File: src/rtl/cms_pkg.sv
// Shared widths, counter size and FSM state type for the CMS stream unpacker.
package cms_pkg;

    localparam int unsigned DEF_IN_WIDTH  = 512;
    localparam int unsigned DEF_OUT_WIDTH = 64;
    localparam int unsigned DEF_RATIO     = DEF_IN_WIDTH / DEF_OUT_WIDTH;
    localparam int unsigned CNT_WIDTH     = 32;

    function automatic int unsigned idx_width(input int unsigned ratio);
        return (ratio > 1) ? $clog2(ratio) : 1;
    endfunction

    localparam int unsigned DEF_IDX_WIDTH = idx_width(DEF_RATIO);

    typedef enum logic {
        EMPTY = 1'b0,
        DRAIN = 1'b1
    } state_e;

endpackage

File: src/rtl/cms_stream_unpacker_if.sv
// Wide S_AXIS input plus narrow output stream of the unpacker.
interface cms_stream_unpacker_if
    import cms_pkg::*;
#(
    parameter int unsigned IN_WIDTH  = DEF_IN_WIDTH,
    parameter int unsigned OUT_WIDTH = DEF_OUT_WIDTH
);
    logic                 S_AXIS_tvalid;
    logic                 S_AXIS_tready;
    logic [IN_WIDTH-1:0]  S_AXIS_tdata;
    logic                 S_AXIS_tlast;
    logic                 out_valid;
    logic                 out_ready;
    logic [OUT_WIDTH-1:0] out_data;
    logic                 out_last;

    modport slave (
        input  S_AXIS_tvalid, S_AXIS_tdata, S_AXIS_tlast, out_ready,
        output S_AXIS_tready, out_valid, out_data, out_last
    );

    modport master (
        output S_AXIS_tvalid, S_AXIS_tdata, S_AXIS_tlast, out_ready,
        input  S_AXIS_tready, out_valid, out_data, out_last
    );
endinterface

File: src/rtl/cms_tlast_checker.sv
// Checks tlast spacing against the programmed interval; tlast_err is sticky until err_clr.
module cms_tlast_checker
    import cms_pkg::*;
(
    input  logic                 clk,
    input  logic                 rst,
    input  logic                 i_beat,
    input  logic                 i_tlast,
    input  logic                 i_err_clr,
    input  logic [CNT_WIDTH-1:0] i_interval,
    output logic                 o_tlast_err
);
    logic [CNT_WIDTH-1:0] r_sc;
    logic                 r_err;
    logic [CNT_WIDTH-1:0] w_sc_inc;
    logic                 w_at_interval;

    assign w_sc_inc      = r_sc + CNT_WIDTH'(1);
    assign w_at_interval = (w_sc_inc == i_interval);
    assign o_tlast_err   = r_err;

    always_ff @(posedge clk) begin
        if (rst) begin
            r_sc  <= '0;
            r_err <= 1'b0;
        end else if (i_err_clr) begin
            // Clear wins over a same-cycle beat; that beat goes unchecked.
            r_sc  <= '0;
            r_err <= 1'b0;
        end else if (i_interval == '0) begin
            r_sc <= '0;
        end else if (i_beat) begin
            if (i_tlast || w_at_interval) begin
                r_sc <= '0;
                if (i_tlast != w_at_interval) r_err <= 1'b1;
            end else begin
                r_sc <= w_sc_inc;
            end
        end
    end
endmodule

File: src/rtl/cms_stream_unpacker.sv
// Serialises 512-bit S_AXIS beats into 64-bit words, LSB word first, and keeps beat statistics.
// Define CMS_UNPACK_TLAST_CHECK_EN to build in the tlast spacing checker.
module cms_stream_unpacker
    import cms_pkg::*;
#(
    parameter int unsigned IN_WIDTH  = DEF_IN_WIDTH,
    parameter int unsigned OUT_WIDTH = DEF_OUT_WIDTH
) (
    input  logic                  clk,
    input  logic                  rst,
    cms_stream_unpacker_if.slave  s_bus,
    input  logic [CNT_WIDTH-1:0]  tlast_interval,
    output logic [CNT_WIDTH-1:0]  beat_count,
    output logic [CNT_WIDTH-1:0]  xfer_count,
    output logic                  tlast_err,
    input  logic                  err_clr
);
    localparam int unsigned RATIO = IN_WIDTH / OUT_WIDTH;
    localparam int unsigned IDX_W = idx_width(RATIO);

    state_e               r_state;
    logic [IN_WIDTH-1:0]  r_hold;
    logic                 r_hold_last;
    logic [IDX_W-1:0]     r_idx;
    logic [CNT_WIDTH-1:0] r_beat_count;
    logic [CNT_WIDTH-1:0] r_xfer_count;

    logic                 w_valid;
    logic                 w_last_idx;
    logic                 w_tready;
    logic                 w_in_hs;
    logic                 w_out_hs;
    logic [OUT_WIDTH-1:0] w_word;

    assign w_valid    = (r_state == DRAIN);
    assign w_last_idx = (r_idx == IDX_W'(RATIO - 1));
    assign w_out_hs   = w_valid & s_bus.out_ready;
    // Accept a new beat as the final word leaves, so back-to-back beats need no bubble.
    assign w_tready   = !rst & ((r_state == EMPTY) | (w_out_hs & w_last_idx));
    assign w_in_hs    = s_bus.S_AXIS_tvalid & w_tready;
    assign w_word     = r_hold[32'(r_idx) * OUT_WIDTH +: OUT_WIDTH];

    assign s_bus.S_AXIS_tready = w_tready;
    assign s_bus.out_valid     = w_valid;
    assign s_bus.out_data      = w_valid ? w_word : '0;
    assign s_bus.out_last      = w_valid & r_hold_last & w_last_idx;
    assign beat_count          = r_beat_count;
    assign xfer_count          = r_xfer_count;

    always_ff @(posedge clk) begin
        if (rst) begin
            r_state      <= EMPTY;
            r_hold       <= '0;
            r_hold_last  <= 1'b0;
            r_idx        <= '0;
            r_beat_count <= '0;
            r_xfer_count <= '0;
        end else begin
            if (w_in_hs) begin
                r_state      <= DRAIN;
                r_hold       <= s_bus.S_AXIS_tdata;
                r_hold_last  <= s_bus.S_AXIS_tlast;
                r_idx        <= '0;
                r_beat_count <= r_beat_count + CNT_WIDTH'(1);
                if (s_bus.S_AXIS_tlast) r_xfer_count <= r_xfer_count + CNT_WIDTH'(1);
            end else if (w_out_hs) begin
                if (w_last_idx) r_state <= EMPTY;
                else            r_idx   <= r_idx + IDX_W'(1);
            end
        end
    end

`ifdef CMS_UNPACK_TLAST_CHECK_EN
    cms_tlast_checker u_tlast_checker (
        .clk         (clk),
        .rst         (rst),
        .i_beat      (w_in_hs),
        .i_tlast     (s_bus.S_AXIS_tlast),
        .i_err_clr   (err_clr),
        .i_interval  (tlast_interval),
        .o_tlast_err (tlast_err)
    );
`else
    logic w_unused_chk;
    assign w_unused_chk = ^{err_clr, tlast_interval};
    assign tlast_err    = 1'b0;
`endif
endmodule

File: src/flat_wrapper.sv
// flat-port wrapper written by rule: the top's interface ports become plain ports
module cms_stream_unpacker_flat import cms_pkg::*;
#(
    parameter int unsigned IN_WIDTH  = DEF_IN_WIDTH,
    parameter int unsigned OUT_WIDTH = DEF_OUT_WIDTH
)
  (clk, rst, tlast_interval, beat_count, xfer_count, tlast_err, err_clr, s_bus_S_AXIS_tvalid, s_bus_S_AXIS_tdata, s_bus_S_AXIS_tlast, s_bus_out_ready, s_bus_S_AXIS_tready, s_bus_out_valid, s_bus_out_data, s_bus_out_last);
  cms_stream_unpacker_if #(.IN_WIDTH(IN_WIDTH), .OUT_WIDTH(OUT_WIDTH)) s_bus_i ();
  input  logic clk;
  input  logic rst;
  input  logic [CNT_WIDTH-1:0] tlast_interval;
  output logic [CNT_WIDTH-1:0] beat_count;
  output logic [CNT_WIDTH-1:0] xfer_count;
  output logic tlast_err;
  input  logic err_clr;
  input wire logic [$bits(s_bus_i.S_AXIS_tvalid)-1:0] s_bus_S_AXIS_tvalid;
  input wire logic [$bits(s_bus_i.S_AXIS_tdata)-1:0] s_bus_S_AXIS_tdata;
  input wire logic [$bits(s_bus_i.S_AXIS_tlast)-1:0] s_bus_S_AXIS_tlast;
  input wire logic [$bits(s_bus_i.out_ready)-1:0] s_bus_out_ready;
  output wire logic [$bits(s_bus_i.S_AXIS_tready)-1:0] s_bus_S_AXIS_tready;
  output wire logic [$bits(s_bus_i.out_valid)-1:0] s_bus_out_valid;
  output wire logic [$bits(s_bus_i.out_data)-1:0] s_bus_out_data;
  output wire logic [$bits(s_bus_i.out_last)-1:0] s_bus_out_last;
  assign s_bus_i.S_AXIS_tvalid = s_bus_S_AXIS_tvalid;
  assign s_bus_i.S_AXIS_tdata = s_bus_S_AXIS_tdata;
  assign s_bus_i.S_AXIS_tlast = s_bus_S_AXIS_tlast;
  assign s_bus_i.out_ready = s_bus_out_ready;
  assign s_bus_S_AXIS_tready = s_bus_i.S_AXIS_tready;
  assign s_bus_out_valid = s_bus_i.out_valid;
  assign s_bus_out_data = s_bus_i.out_data;
  assign s_bus_out_last = s_bus_i.out_last;
  cms_stream_unpacker #(.IN_WIDTH(IN_WIDTH), .OUT_WIDTH(OUT_WIDTH)) u_core (.clk(clk), .rst(rst), .s_bus(s_bus_i), .tlast_interval(tlast_interval), .beat_count(beat_count), .xfer_count(xfer_count), .tlast_err(tlast_err), .err_clr(err_clr));
endmodule
File: config.mk
export PLATFORM = asap7
export DESIGN_NAME = cms_stream_unpacker_flat
export DESIGN_NICKNAME = d
export VERILOG_FILES = /design/src/rtl/cms_pkg.sv /design/src/rtl/cms_stream_unpacker_if.sv /design/src/rtl/cms_tlast_checker.sv /design/src/rtl/cms_stream_unpacker.sv /design/src/flat_wrapper.sv
export SDC_FILE = /design/constraint.sdc
export NUM_CORES = 1
export LEC_CHECK = 0
export ABC_AREA = 1
export BUFFER_PORTS_ARGS = -buffer_cell BUFx2_ASAP7_75t_R
export CAP_MARGIN = 30
export CORE_ASPECT_RATIO = 1.25
export CORE_MARGIN = 1
export CORE_UTILIZATION = 25
export CORNER = BC
export CTS_BUF_LIST = BUFx16f_ASAP7_75t_R
export DETAILED_ROUTE_END_ITERATION = 6
export SYNTH_ARGS = -nofsm -noshare
export SYNTH_HDL_FRONTEND = slang
export SYNTH_SLANG_ARGS = --single-unit
File: constraint.sdc
# times in ps, capacitances in fF
create_clock -name clk -period 225 [get_ports clk]
set_input_delay 11.25 -clock clk [delete_from_list [all_inputs] [get_ports clk]]
set_output_delay 11.25 -clock clk [all_outputs]
set_load 5 [all_outputs]
# ---- Word-level counts from Yosys, hierarchy flattened
# Cells that the tools add are included.
dict set report totals {
  regBits 581
  inputBits 550
  output_inout_bits 132
  elab_cells 31
}
dict set report classes {
  add_sub_neg 3
  eq_ne 1
  shifts 1
  n_mux 4
  bitwise 9
  reduce_logical 7
}
# cell count
set ops {}
lappend ops {{$shiftx A512 B10 Y64} 1}
lappend ops {{$add A32 B1 Y32 const B} 2}
lappend ops {{$mux W64} 1}
lappend ops {{$and A1 B1 Y1} 6}
lappend ops {{$reduce_and A2 Y1} 3}
lappend ops {{$reduce_bool A2 Y1} 2}
lappend ops {{$add A3 B1 Y3 const B} 1}
lappend ops {{$eq A3 B3 Y1 const B} 1}
lappend ops {{$mux W1} 3}
lappend ops {{$not A1 Y1} 2}
lappend ops {{$reduce_or A2 Y1} 1}
lappend ops {{$logic_not A1 Y1} 1}
lappend ops {{$or A1 B1 Y1} 1}

# ---- Longest topological paths before layout
# Gate-level depths: netlist of run 1.
dict set report logic_depth {
  ltp_word 7
  depth_mapped 9
  ltp_nobuf 9
}

# ---- Worst setup path after synthesis of run 1
# Ideal clock, no wire load.
dict set report synth_path {
  path_kind {reg2reg}
  startpoint {register u_core.r_idx[2]}
  endpoint {register u_core.r_xfer_count[7] (netlist: u_core.xfer_count[7])}
  setup_time_ps 15.3
  t_arrival_ps 190.1
  required_time_ps 209.7
  setup_slack_ps 19.6
  path_stages_with_launch 9
  n_path_buf 1
  synth_period_minus_slack_ps 205.4
  path_cell_list {DFFHQNx1 INVx1 NAND3x1 AOI21x1 NAND2x2 NOR2x2 BUFx6f AO21x1 NOR2x1}
}
dict set report synth_between {
  elab_chain_len 6
}
# element line_no
set synth_lines {}
lappend synth_lines {{start: declaration} cms_stream_unpacker.sv:24} ;# logic [IDX_W-1:0] r_idx;
lappend synth_lines {{start signal: assignment} cms_stream_unpacker.sv:68} ;# else r_idx <= r_idx + IDX_W'(1);
lappend synth_lines {{$eq A3 B3 Y1} cms_stream_unpacker.sv:36} ;# assign w_last_idx = (r_idx == IDX_W'(RATIO - 1));
lappend synth_lines {{$and A1 B1 Y1} cms_stream_unpacker.sv:39} ;# assign w_tready = !rst & ((r_state == EMPTY) | (w_out_hs & w_last_idx));
lappend synth_lines {{$or A1 B1 Y1} cms_stream_unpacker.sv:39}
lappend synth_lines {{$and A1 B1 Y1} cms_stream_unpacker.sv:39}
lappend synth_lines {{via s_bus_S_AXIS_tready} flat_wrapper.sv:20} ;# output wire logic [$bits(s_bus_i.S_AXIS_tready)-1:0] s_bus_S_AXIS_tready;
lappend synth_lines {{$and A1 B1 Y1} cms_stream_unpacker.sv:40} ;# assign w_in_hs = s_bus.S_AXIS_tvalid & w_tready;
lappend synth_lines {{$reduce_and A2 Y1 (no line)} --}
lappend synth_lines {{end signal: assignment} cms_stream_unpacker.sv:65} ;# if (s_bus.S_AXIS_tlast) r_xfer_count <= r_xfer_count + CNT_WIDTH'(1);
lappend synth_lines {{end: declaration} cms_stream_unpacker.sv:26} ;# logic [CNT_WIDTH-1:0] r_xfer_count;
# The timed path passes the listed nets, and every way through them passes these cells.
# A chain may end at the register's enable or synchronous reset.

# ---- Final worst setup path of run 1
dict set report layout_path {
  startpoint {register u_core.r_idx[0]}
  endpoint {output port s_bus_out_data[16]}
}
dict set report layout_between {
  elab_chain_len 2
}
# element line_no
set layout_lines {}
lappend layout_lines {{$shiftx A512 B10 Y64} cms_stream_unpacker.sv:41} ;# assign w_word = r_hold[32'(r_idx) * OUT_WIDTH +: OUT_WIDTH];
lappend layout_lines {{$mux W64} cms_stream_unpacker.sv:45} ;# assign s_bus.out_data = w_valid ? w_word : '0;
lappend layout_lines {{end: declaration} flat_wrapper.sv:22} ;# output wire logic [$bits(s_bus_i.out_data)-1:0] s_bus_out_data;
# No other way between the ends.

==> results of run 1 <==
## flip-flops by register name (all words and copies together) (netlist names)
register	flops
u_core.beat_count	32
u_core.s_bus.out_valid	1
u_core.xfer_count	32
u_core.r_idx	3
u_core.r_hold_last	1
u_core.r_hold	512
## cell families (layout without fill, tap and decap cells)
| family | Yosys count | in the layout | share of synthesized area |
|---|---|---|---|
| xor gates and xnor gates | 8 | 8 | 0.00333 |
| and+or+nand+nor | 365 | 366 | 0.0920 |
| AOI/OAI and AO/OA | 1061 | 1061 | 0.349 |
| other | 1 | 1 | 0.000114 |
| DFF | 581 | 581 | 0.440 |
| buffers and inverters | 835 | 3375 | 0.116 |
## what timing repair did
item,in CTS,in global routing
pin swaps,65,42
gates resized for setup,330,197
setup endpoints to repair,107,646
hold endpoints to repair,556,543
gates cloned,38,34
setup buffers,53,37
hold buffers,796,967
## worst register-to-register path, stage delays in order (launching register included)
cell	delay, ps
DFFHQNx3	52
BUFx6f	18
BUFx6f	14
BUFx3	13
BUFx4f	13
NOR3x2	11
AOI21x1	17
NOR3x2	25
NOR2x2	15
BUFx6f	17
BUFx12f	21
BUFx6f	27
BUFx12f	13
AO22x1	19
## metal layers
layer / vias up / GRT usage / part of all wire
M4: 441 / 0.0611 / 0.18
M3: 4139 / 0.174 / 0.46
M1: 14769 / - / -
M7: - / 0 / 0.00024
M5: 38 / 0.0125 / 0.023
M2: 21387 / 0.230 / 0.34
M6: 2 / 0 / 0.0026
## stage by stage
stage / cells / cell area (µm²)
after global routing: 5798 / 624
after detailed placement: 3820 / 445
final: 5798 / 624
after floorplan: 2851 / 385
after global placement: 3820 / 445
after CTS: 4766 / 539
## cells in the final DEF, fill, tap and decap left out, types with 76 or more instances in the layout
cell type	count
BUFx2	2346
INVx1	602
DFFHQNx1	578
AO22x1	436
AO21x1	165
BUFx6f	152
NAND2x1	151
OA21x2	113
NOR2x1	102
BUFx3	97
AOI221x1	91
BUFx12f	85
AO22x2	76
## power groups by stage
| stage | clock network, mW | logic, mW | registers [mW] |
|---|---|---|---|
| after floorplan | 0 | 0.834 | 4.41 |
| after detailed placement | 0 | 1.20 | 4.42 |
| after CTS | 3.15 | 1.66 | 4.30 |
| after global placement | 0 | 1.20 | 4.42 |
| final | 3.14 | 2.22 | 4.30 |
| after global routing | 3.25 | 2.29 | 4.31 |
## cell usage after synthesis (3+ instances only)
cell | instances | area [µm²]
DFFHQNx1 | 581 | 169
AND2x2 | 23 | 2.01
BUFx6f | 6 | 0.875
AO221x1 | 51 | 7.44
AND3x1 | 28 | 2.45
INVx1 | 601 | 26.3
BUFx2 | 175 | 12.8
AOI221x1 | 91 | 18.6
OA21x2 | 113 | 11.5
XOR2x2 | 8 | 1.28
NOR2x1 | 104 | 9.10
NOR2x2 | 3 | 0.437
AND4x1 | 9 | 0.919
OR2x2 | 3 | 0.262
AO22x2 | 15 | 2.19
BUFx4f | 4 | 0.467
AOI21x1 | 36 | 4.20
NAND3x1 | 19 | 3.05
OA211x2 | 51 | 5.95
AO22x1 | 497 | 65.2
NAND2x1 | 151 | 13.2
OAI21x1 | 39 | 4.55
NOR3x1 | 20 | 3.21
AO21x1 | 168 | 14.7
BUFx3 | 47 | 4.11
## area by class of cell
cell class,instances,area share
clock buffer,37,0.0190
clock inverter,22,0.00435
inverter,603,0.0425
multi-input combinational,1435,0.277
sequential,581,0.272
tap,406,0.0190
tie,1,0.0000701
timing repair buffer,2713,0.367
## worst paths after layout
path	endpoint	slack, ps	depth (start not counted)
worst max-delay path	s_bus_out_data[16]	-70	9
worst min-delay path	u_core.r_hold[286]	-16	4
worst max register to register	u_core.r_hold[75]	-61	13
worst min register to register	u_core.r_hold[158]	43	2
==> flow_summary.ini, run 1 <==
[outcome]
status = complete, but fails checks
violations = negative hold slack, negative setup slack

[global_route]
grt_pass1_vias = 30502
grt_pass1_wl_um = 20000
overflow = 0
grt_max_degree = 59
grt.total_usage = 0.0970

[synth]
ys_ff_latch = 581
syn_avg_cell_area_um2 = 0.135
syn_nets = 3401
synth_ff_type = DFFHQNx1
syn_area_um2 = 385
syn-instance-count = 2851
ys_seq_area_frac = 0.440
synthArstFlopShare = 0
ys_types = 30
yosys_warnings = 1

[detailed_routing]
drt_wl_total_um = 16800
drc = 0
wl_m2_um = 5730
m3_length_um = 7650
ant_nets = 0
drt-wirelength-per-cell_um = 2.89
vias = 40776
firstDrtPassIters = 4
viasPerCell = 7.03
drt_iter0_drc = 807
wl_m4_um = 2960

[power]
netSwitchingPower_mw = 2.58
internal_power_mw = 7.08
seqPwrFrac = 0.445
finalPower_mw = 9.66
power.density_mw_per_mm2 = 15500
p_leak_nw = 386
ir_worst_vdd_uv = 8260
p_comb_frac = 0.230
clock_power_share = 0.325
swShare = 0.268

[placement]
place.gp.congestion = 0.595
io_buffers = 647
hpwl_um = 9920
place_ws_ps = -8.34

[setup_path]
crit_top_cell = BUFx6f
critPathSlowestCell = DFFHQNx3
endpoint_kind = output port
path_max_fanout = 8
r2r-start = u_core.r_idx[0]
arrival_ps = 284
crit_type = flip-flop to output port
cp-start-kind = flip-flop
crit_chain = BUFx6f, NOR2x2, BUFx6f, BUFx12f, BUFx12f, AOI221x1, NAND2x1, OA211x2, BUFx6f
worst-path-buf-inv = 5
crit_start = u_core.r_idx[0]
cp_top_family = buffers and inverters
crit_required_ps = 214
cp_slowest_stage_delay_ps = 52

[layout]
drive_gt1_frac = 0.568
syn2layout_area_growth_pct = 62.0
diodes = 0
fillCellCount = 6116
multi_input_area_um2 = 173
nets = 5919
postLayoutCoreUtil = 0.407
seq_area_um2 = 169

[clock_network]
clk_latency_ps = 67
cts_buffers = 34
cts-root-buf = BUFx16f
clock_sinks = 581
ctsHtreeMaxLevel = 2
cts_buffer_depth = 3
cts_tree = done
clkTransAtPathRegs_ps = 16

[timing]
setup_slack_ps = -70.3
period_needed_ps = 295
finalSetupViolations = 646
drv_slew = 0
worstMarginPinSlew_ps = 120
fmax_mhz = 3390
timing.final.hold_violations = 148
grt_setup_unrepaired = true
whs_ps = -16.5
skew_ps = 7.88
fin_setup_tns_ps = -28880
finalCritPeriodShare = 1.31
relSlewSlack = 0.626

[hold_path]
min_from = s_bus_S_AXIS_tdata[286]
hold_path.class = input port to flip-flop

[die]
rows = 162
die_w_um = 37.1
start_util = 0.251
die_y_um = 45.9
fp.coreArea_mm2 = 0.00153
pin_count = 682
die-area_mm2 = 0.00170

[run]
drv_cap = 0
Power figures use the tool's default switching activity.
==> run 2: changes to the inputs <==
==> constraint.sdc (replaced) <==
# times in ps, capacitances in fF
create_clock -name clk -period 310 [get_ports clk]
set_input_delay 15.5 -clock clk [delete_from_list [all_inputs] [get_ports clk]]
set_output_delay 15.5 -clock clk [all_outputs]
set_load 5 [all_outputs]
==> run 2 against run 1 <==
The run ends with negative hold slack unresolved. Worst setup slack better by 72 ps. Sequential share of layout area rose by 1.8 points. Cell count is 4.2% lower.
==> flow_summary.ini, run 2 (synthesis gave the netlist of run 1 again) <==
[setup_path]
crit_required_ps = 295
critPathSlowestCell = DFFHQNx3
crit_chain = BUFx6f, INVx6, NOR2x2, BUFx6f, BUFx3, BUFx12f, AOI221x1, NAND2x1, OA211x2, BUFx4f
endpoint_kind = output port
cp-start-kind = flip-flop
cp_slowest_stage_delay_ps = 53
arrival_ps = 292
crit_top_cell = BUFx6f
crit_type = flip-flop to output port
path_max_fanout = 10

[power]
p_leak_nw = 344
power.density_mw_per_mm2 = 11700
ir_worst_vdd_uv = 5320

[detailed_routing]
m3_length_um = 6900
drt-wirelength-per-cell_um = 2.75
vias = 38586
firstDrtPassIters = 4
ant_nets = 0
viasPerCell = 6.95
drt_wl_total_um = 15300
drt_iter0_drc = 671
wl_m4_um = 2490
wl_m2_um = 5540
drc = 0

[layout]
nets = 5675
largest_register_ff_count = 512
drive_gt1_frac = 0.537
top_register = u_core.r_hold
final_common_cell = BUFx2
finalInstanceArea_um2 = 586
final_cells = 5554
final_cell_mix = BUFx2, INVx1, DFFHQNx1, AO22x1, AO21x1
diodes = 0
syn2layout_area_growth_pct = 52.2

[placement]
placed_cells = 3738
place.gp.congestion = 0.586
dpl-instance-area_um2 = 434
io_buffers = 647
hpwl_um = 9480

[timing]
finalCritPeriodShare = 0.993
skew_ps = 8.65
worstMarginPinSlew_ps = 160
grt_setup_unrepaired = true
whs_ps = -13.5
fmax_mhz = 3250
drv_slew = 0
finalSetupViolations = 0
timing.final.hold_violations = 155
relSlewSlack = 0.499
period_needed_ps = 308

[die]
pin_count = 682
die-area_mm2 = 0.00170
die_w_um = 37.1
die_y_um = 45.9
rows = 162
fp.coreArea_mm2 = 0.00153
start_util = 0.251

[hold_path]
hold_path.class = input port to flip-flop

[clock_network]
clkTransAtPathRegs_ps = 14
clk_latency_ps = 69
cts_buffer_depth = 3
ctsHtreeMaxLevel = 2
cts-root-buf = BUFx16f
cts_tree = done
cts_buffers = 34
clock_sinks = 581

[outcome]
violations = negative hold slack
status = complete, but fails checks

[global_route]
grt_pass1_wl_um = 19100
grt_pass1_vias = 29735
overflow = 0
grt.total_usage = 0.0927
grt_max_degree = 140

[run]
drv_cap = 0
==> run 2: cell types whose count changed in the layout (fill, tap and decap cells not counted), moves of 3 or more <==
cell and change:
INVx1 -3, AO21x2 +4, AO21x1 -4, BUFx2 -52
BUFx12f -70, AO22x2 -59, BUFx3 -31, BUFx4f -11
BUFx6f -86, AO22x1 +59, BUFx10 +3, BUFx8 +5
==> run 2: worst paths after layout <==
check,start,end,slack (ps),cells past startpoint
min,s_bus_S_AXIS_tdata[0],u_core.r_hold[0],-14,4
max,u_core.r_idx[0],s_bus_out_data[11],2,10
min reg2reg,u_core.r_hold[137],u_core.r_hold[137],43,2
max reg2reg,u_core.r_idx[0],u_core.r_hold[69],6,10
==> run 2: metrics by stage <==
| stage | power (mW) | setup TNS (ps) | worst slack (ps) | util |
|---|---|---|---|---|
| floorplan | 3.80 | 0 | 105 | - |
| global placement | 4.05 | 0 | 31.9 | 0.283 |
| detailed placement | 4.06 | 0 | 30.8 | 0.283 |
| CTS | 6.54 | -4.08 | -1.06 | 0.332 |
| global route | 7.02 | -202 | -11.6 | 0.382 |
| finish | 6.86 | 0 | 2.12 | 0.382 |
==> run 2: power breakdown <==
group / total, mW / switching (mW) / leakage, nW / internal (mW)
registers: 3.12 / 0.0671 / 94.8 / 3.05
clock network: 2.31 / 1.19 / 13.8 / 1.12
logic: 1.43 / 0.599 / 235 / 0.835
total: 6.86 / 1.86 / 344 / 5.01
==> run 2: per-layer routing <==
metal | part of all wire | track usage | vias to the layer above
M5 | 0.022 | 0.0126 | 20
M3 | 0.45 | 0.169 | 3422
M2 | 0.36 | 0.219 | 20528
M7 | 0 | 0 | -
M1 | - | - | 14282
M4 | 0.16 | 0.0547 | 334
M6 | 0.00098 | 0 | 0
==> run 2: cell type report <==
cell class                      count  area (µm²)
Fill cell                        6476         947
Timing Repair Buffer             2469         191
Multi-Input combinational cell   1435         172
Sequential cell                   581         170
Inverter                          603        26.6
Tap cell                          406        11.8
Clock buffer                       36        11.5
Clock inverter                     23        3.65
Tie cell                            1      0.0437
==> run 2: repair_timing <==
action | 4_1_cts | 5_1_grt
resized for setup | 58 | 145
setup endpoints to repair | 64 | 295
hold buffers | 765 | 926
pin swaps | 26 | 82
setup buffers | 15 | 31
endpoints found under the hold margin | 538 | 517
cloned | 6 | 16
==> run 2: worst max-delay path: cells and delay by family, from the launching register on <==
kind / cells / cell delay (ps)
and+or+nand+nor: 2 / 24
DFF: 1 / 53
buffers and inverters: 6 / 99
AOI/OAI and AO/OA: 2 / 43
==> run 3: changes to the inputs <==
==> constraint.sdc (replaced) <==
# times in ps, capacitances in fF
create_clock -name clk -period 345 [get_ports clk]
set_input_delay 17.25 -clock clk [delete_from_list [all_inputs] [get_ports clk]]
set_output_delay 17.25 -clock clk [all_outputs]
set_load 5 [all_outputs]
==> run 3 against run 2 <==
The run ends with negative hold slack, negative setup slack unresolved. Clock-buffer cell count grew 1. Flip-flop and latch count is the same. Cell area shrank 2.5%. Critical endpoint is now u_core.r_hold[260]. Total power shrank 11%. Largest power group unchanged. Cell count shrank 1.6%. Non-clock buffer count shrank 89. Register-to-register slack lost 43 ps.
==> flow_summary.ini, run 3 (synthesis gave the netlist of run 1 again) <==
[die]
pin_count = 682
start_util = 0.251
rows = 162
die_y_um = 45.9
fp.coreArea_mm2 = 0.00153
die-area_mm2 = 0.00170
die_w_um = 37.1

[outcome]
status = complete, but fails checks
violations = negative hold slack, negative setup slack

[layout]
nets = 5585
postLayoutCoreUtil = 0.373
largest_register_ff_count = 512
syn2layout_area_growth_pct = 48.4
fillCellCount = 6731
drive_gt1_frac = 0.529
final_common_cell = BUFx2
final_cell_mix = BUFx2, INVx1, DFFHQNx1, AO22x1, AO21x1
diodes = 0
top_register = u_core.r_hold

[detailed_routing]
drt_iter0_drc = 722
m3_length_um = 6440
viasPerCell = 6.80
wl_m4_um = 2430
firstDrtPassIters = 4
drt-wirelength-per-cell_um = 2.63
wl_m2_um = 5240
vias = 37177
drt_wl_total_um = 14400
top_layer = M6
ant_nets = 0
drc = 0

[timing]
timing.final.hold_violations = 31
grt_setup_unrepaired = true
worstMarginPinSlew_ps = 311
fmax_mhz = 2620
relSlewSlack = 0.0280
skew_ps = 8.28
setup_slack_ps = -37.0
whs_ps = -9.13
period_needed_ps = 382
finalSetupViolations = 80
drv_slew = 0
finalCritPeriodShare = 1.11

[clock_network]
clock_sinks = 581
clkTransAtPathRegs_ps = 15
cts_buffers = 34
cts_tree = done
clk_latency_ps = 67
cts-root-buf = BUFx16f
cts_buffer_depth = 3
ctsHtreeMaxLevel = 2

[global_route]
grt_max_degree = 136
grt_pass1_wl_um = 18900
grt_pass1_vias = 29525
overflow = 0
grt.total_usage = 0.0912

[placement]
io_buffers = 647
hpwl_um = 9290
place.gp.congestion = 0.586

[hold_path]
hold_path.class = input port to flip-flop

[setup_path]
reg2reg_depth = 10
crit_required_ps = 405
path_max_fanout = 135
worstSetupEndpoint = u_core.r_hold[260]
endpoint_kind = flip-flop
reg2reg_slack_ps = -37
crit_start = u_core.r_idx[0]
cp-start-kind = flip-flop
r2r-end = u_core.r_hold[260]
r2r-start = u_core.r_idx[0]
arrival_ps = 442
crit_type = flip-flop to flip-flop

[run]
drv_cap = 0

[power]
p_comb_frac = 0.204
swShare = 0.263
netSwitchingPower_mw = 1.60
internal_power_mw = 4.48
clock_power_share = 0.335
p_leak_nw = 326
seqPwrFrac = 0.461
power.density_mw_per_mm2 = 10600
ir_worst_vdd_uv = 4550
[run 3: cell count changes in the layout (fill, tap and decap cells not counted), moves of 4 or more]
cell     delta
BUFx4f      -8
BUFx2      +13
BUFx12f    -11
BUFx8       -4
BUFx3      -28
INVx2       +5
BUFx6f     -42
[run 3: power groups by stage]
stage	sequential (mW)	combinational [mW]	clock, mW
after floorplan	2.87	0.544	0
after global placement	2.88	0.747	0
after detailed placement	2.88	0.748	0
after CTS	2.80	0.956	2.05
after global routing	2.80	1.29	2.12
final	2.80	1.24	2.03
[run 3: repair_timing]
action | CTS | global route
endpoints found under the setup margin | 20 | 109
pin swaps | 1 | 36
gates cloned | 0 | 1
gates resized for setup | 7 | 44
setup buffers | 1 | 19
hold buffers | 756 | 912
hold endpoints to repair | 524 | 508
[run 3: worst min path at each step]
stage / start / end / slack [ps] / cells after the start
global placement: s_bus_S_AXIS_tdata[39] / u_core.r_hold[39] / 33 / 2
detailed placement: s_bus_S_AXIS_tdata[39] / u_core.r_hold[39] / 33 / 2
floorplan: s_bus_S_AXIS_tdata[155] / u_core.r_hold[155] / 21 / 1
global route: s_bus_S_AXIS_tdata[53] / u_core.r_hold[53] / -15 / 4
finish: s_bus_S_AXIS_tdata[398] / u_core.r_hold[398] / -9 / 4
CTS: s_bus_S_AXIS_tdata[142] / u_core.r_hold[142] / -45 / 2
[run 3: per-stage QoR]
| stage | cells | TNS (ps) | setup slack (ps) | power, mW | cell area (µm²) |
|---|---|---|---|---|---|
| finish | 5466 | -1523 | -37.0 | 6.08 | 572 |
| global route | 5466 | -510 | -14.0 | 6.21 | 572 |
| CTS | 4534 | 0 | 0.161 | 5.81 | 502 |
| detailed placement | 3716 | 0 | 37.8 | 3.63 | 432 |
| global placement | 3716 | 0 | 41.3 | 3.63 | 432 |
| floorplan | 2851 | 0 | 140 | 3.42 | 385 |
[run 3: cell type report]
class                   count  area, µm²  area share
tie cells                   1     0.0437   0.0000765
clock inverters            24       3.11     0.00543
inverters                 603       26.5      0.0463
flip-flops and latches    581        169       0.296
repair buffers           2380        177       0.310
well taps                 406       11.8      0.0207
clock buffers              37       11.9      0.0208
multi-input cells        1434        171       0.300
[run 3: routing by layer]
layer / vias to the layer above / global-route usage
M1: 14103 / -
M2: 19709 / 0.212
M3: 3078 / 0.165
M4: 279 / 0.0589
M5: 8 / 0.0130
M6: 0 / 0
M7: - / 0
[run 3: worst max-delay path, cell delays in order (launching register included)]
cell and delay [ps]:
DFFHQNx3 54, BUFx6f 19, BUFx3 15, NOR3x2 11, AOI21x1 15, NOR3x2 35, NOR2x2 18, BUFx6f 19
BUFx24 24, AO22x1 58, BUFx2 16
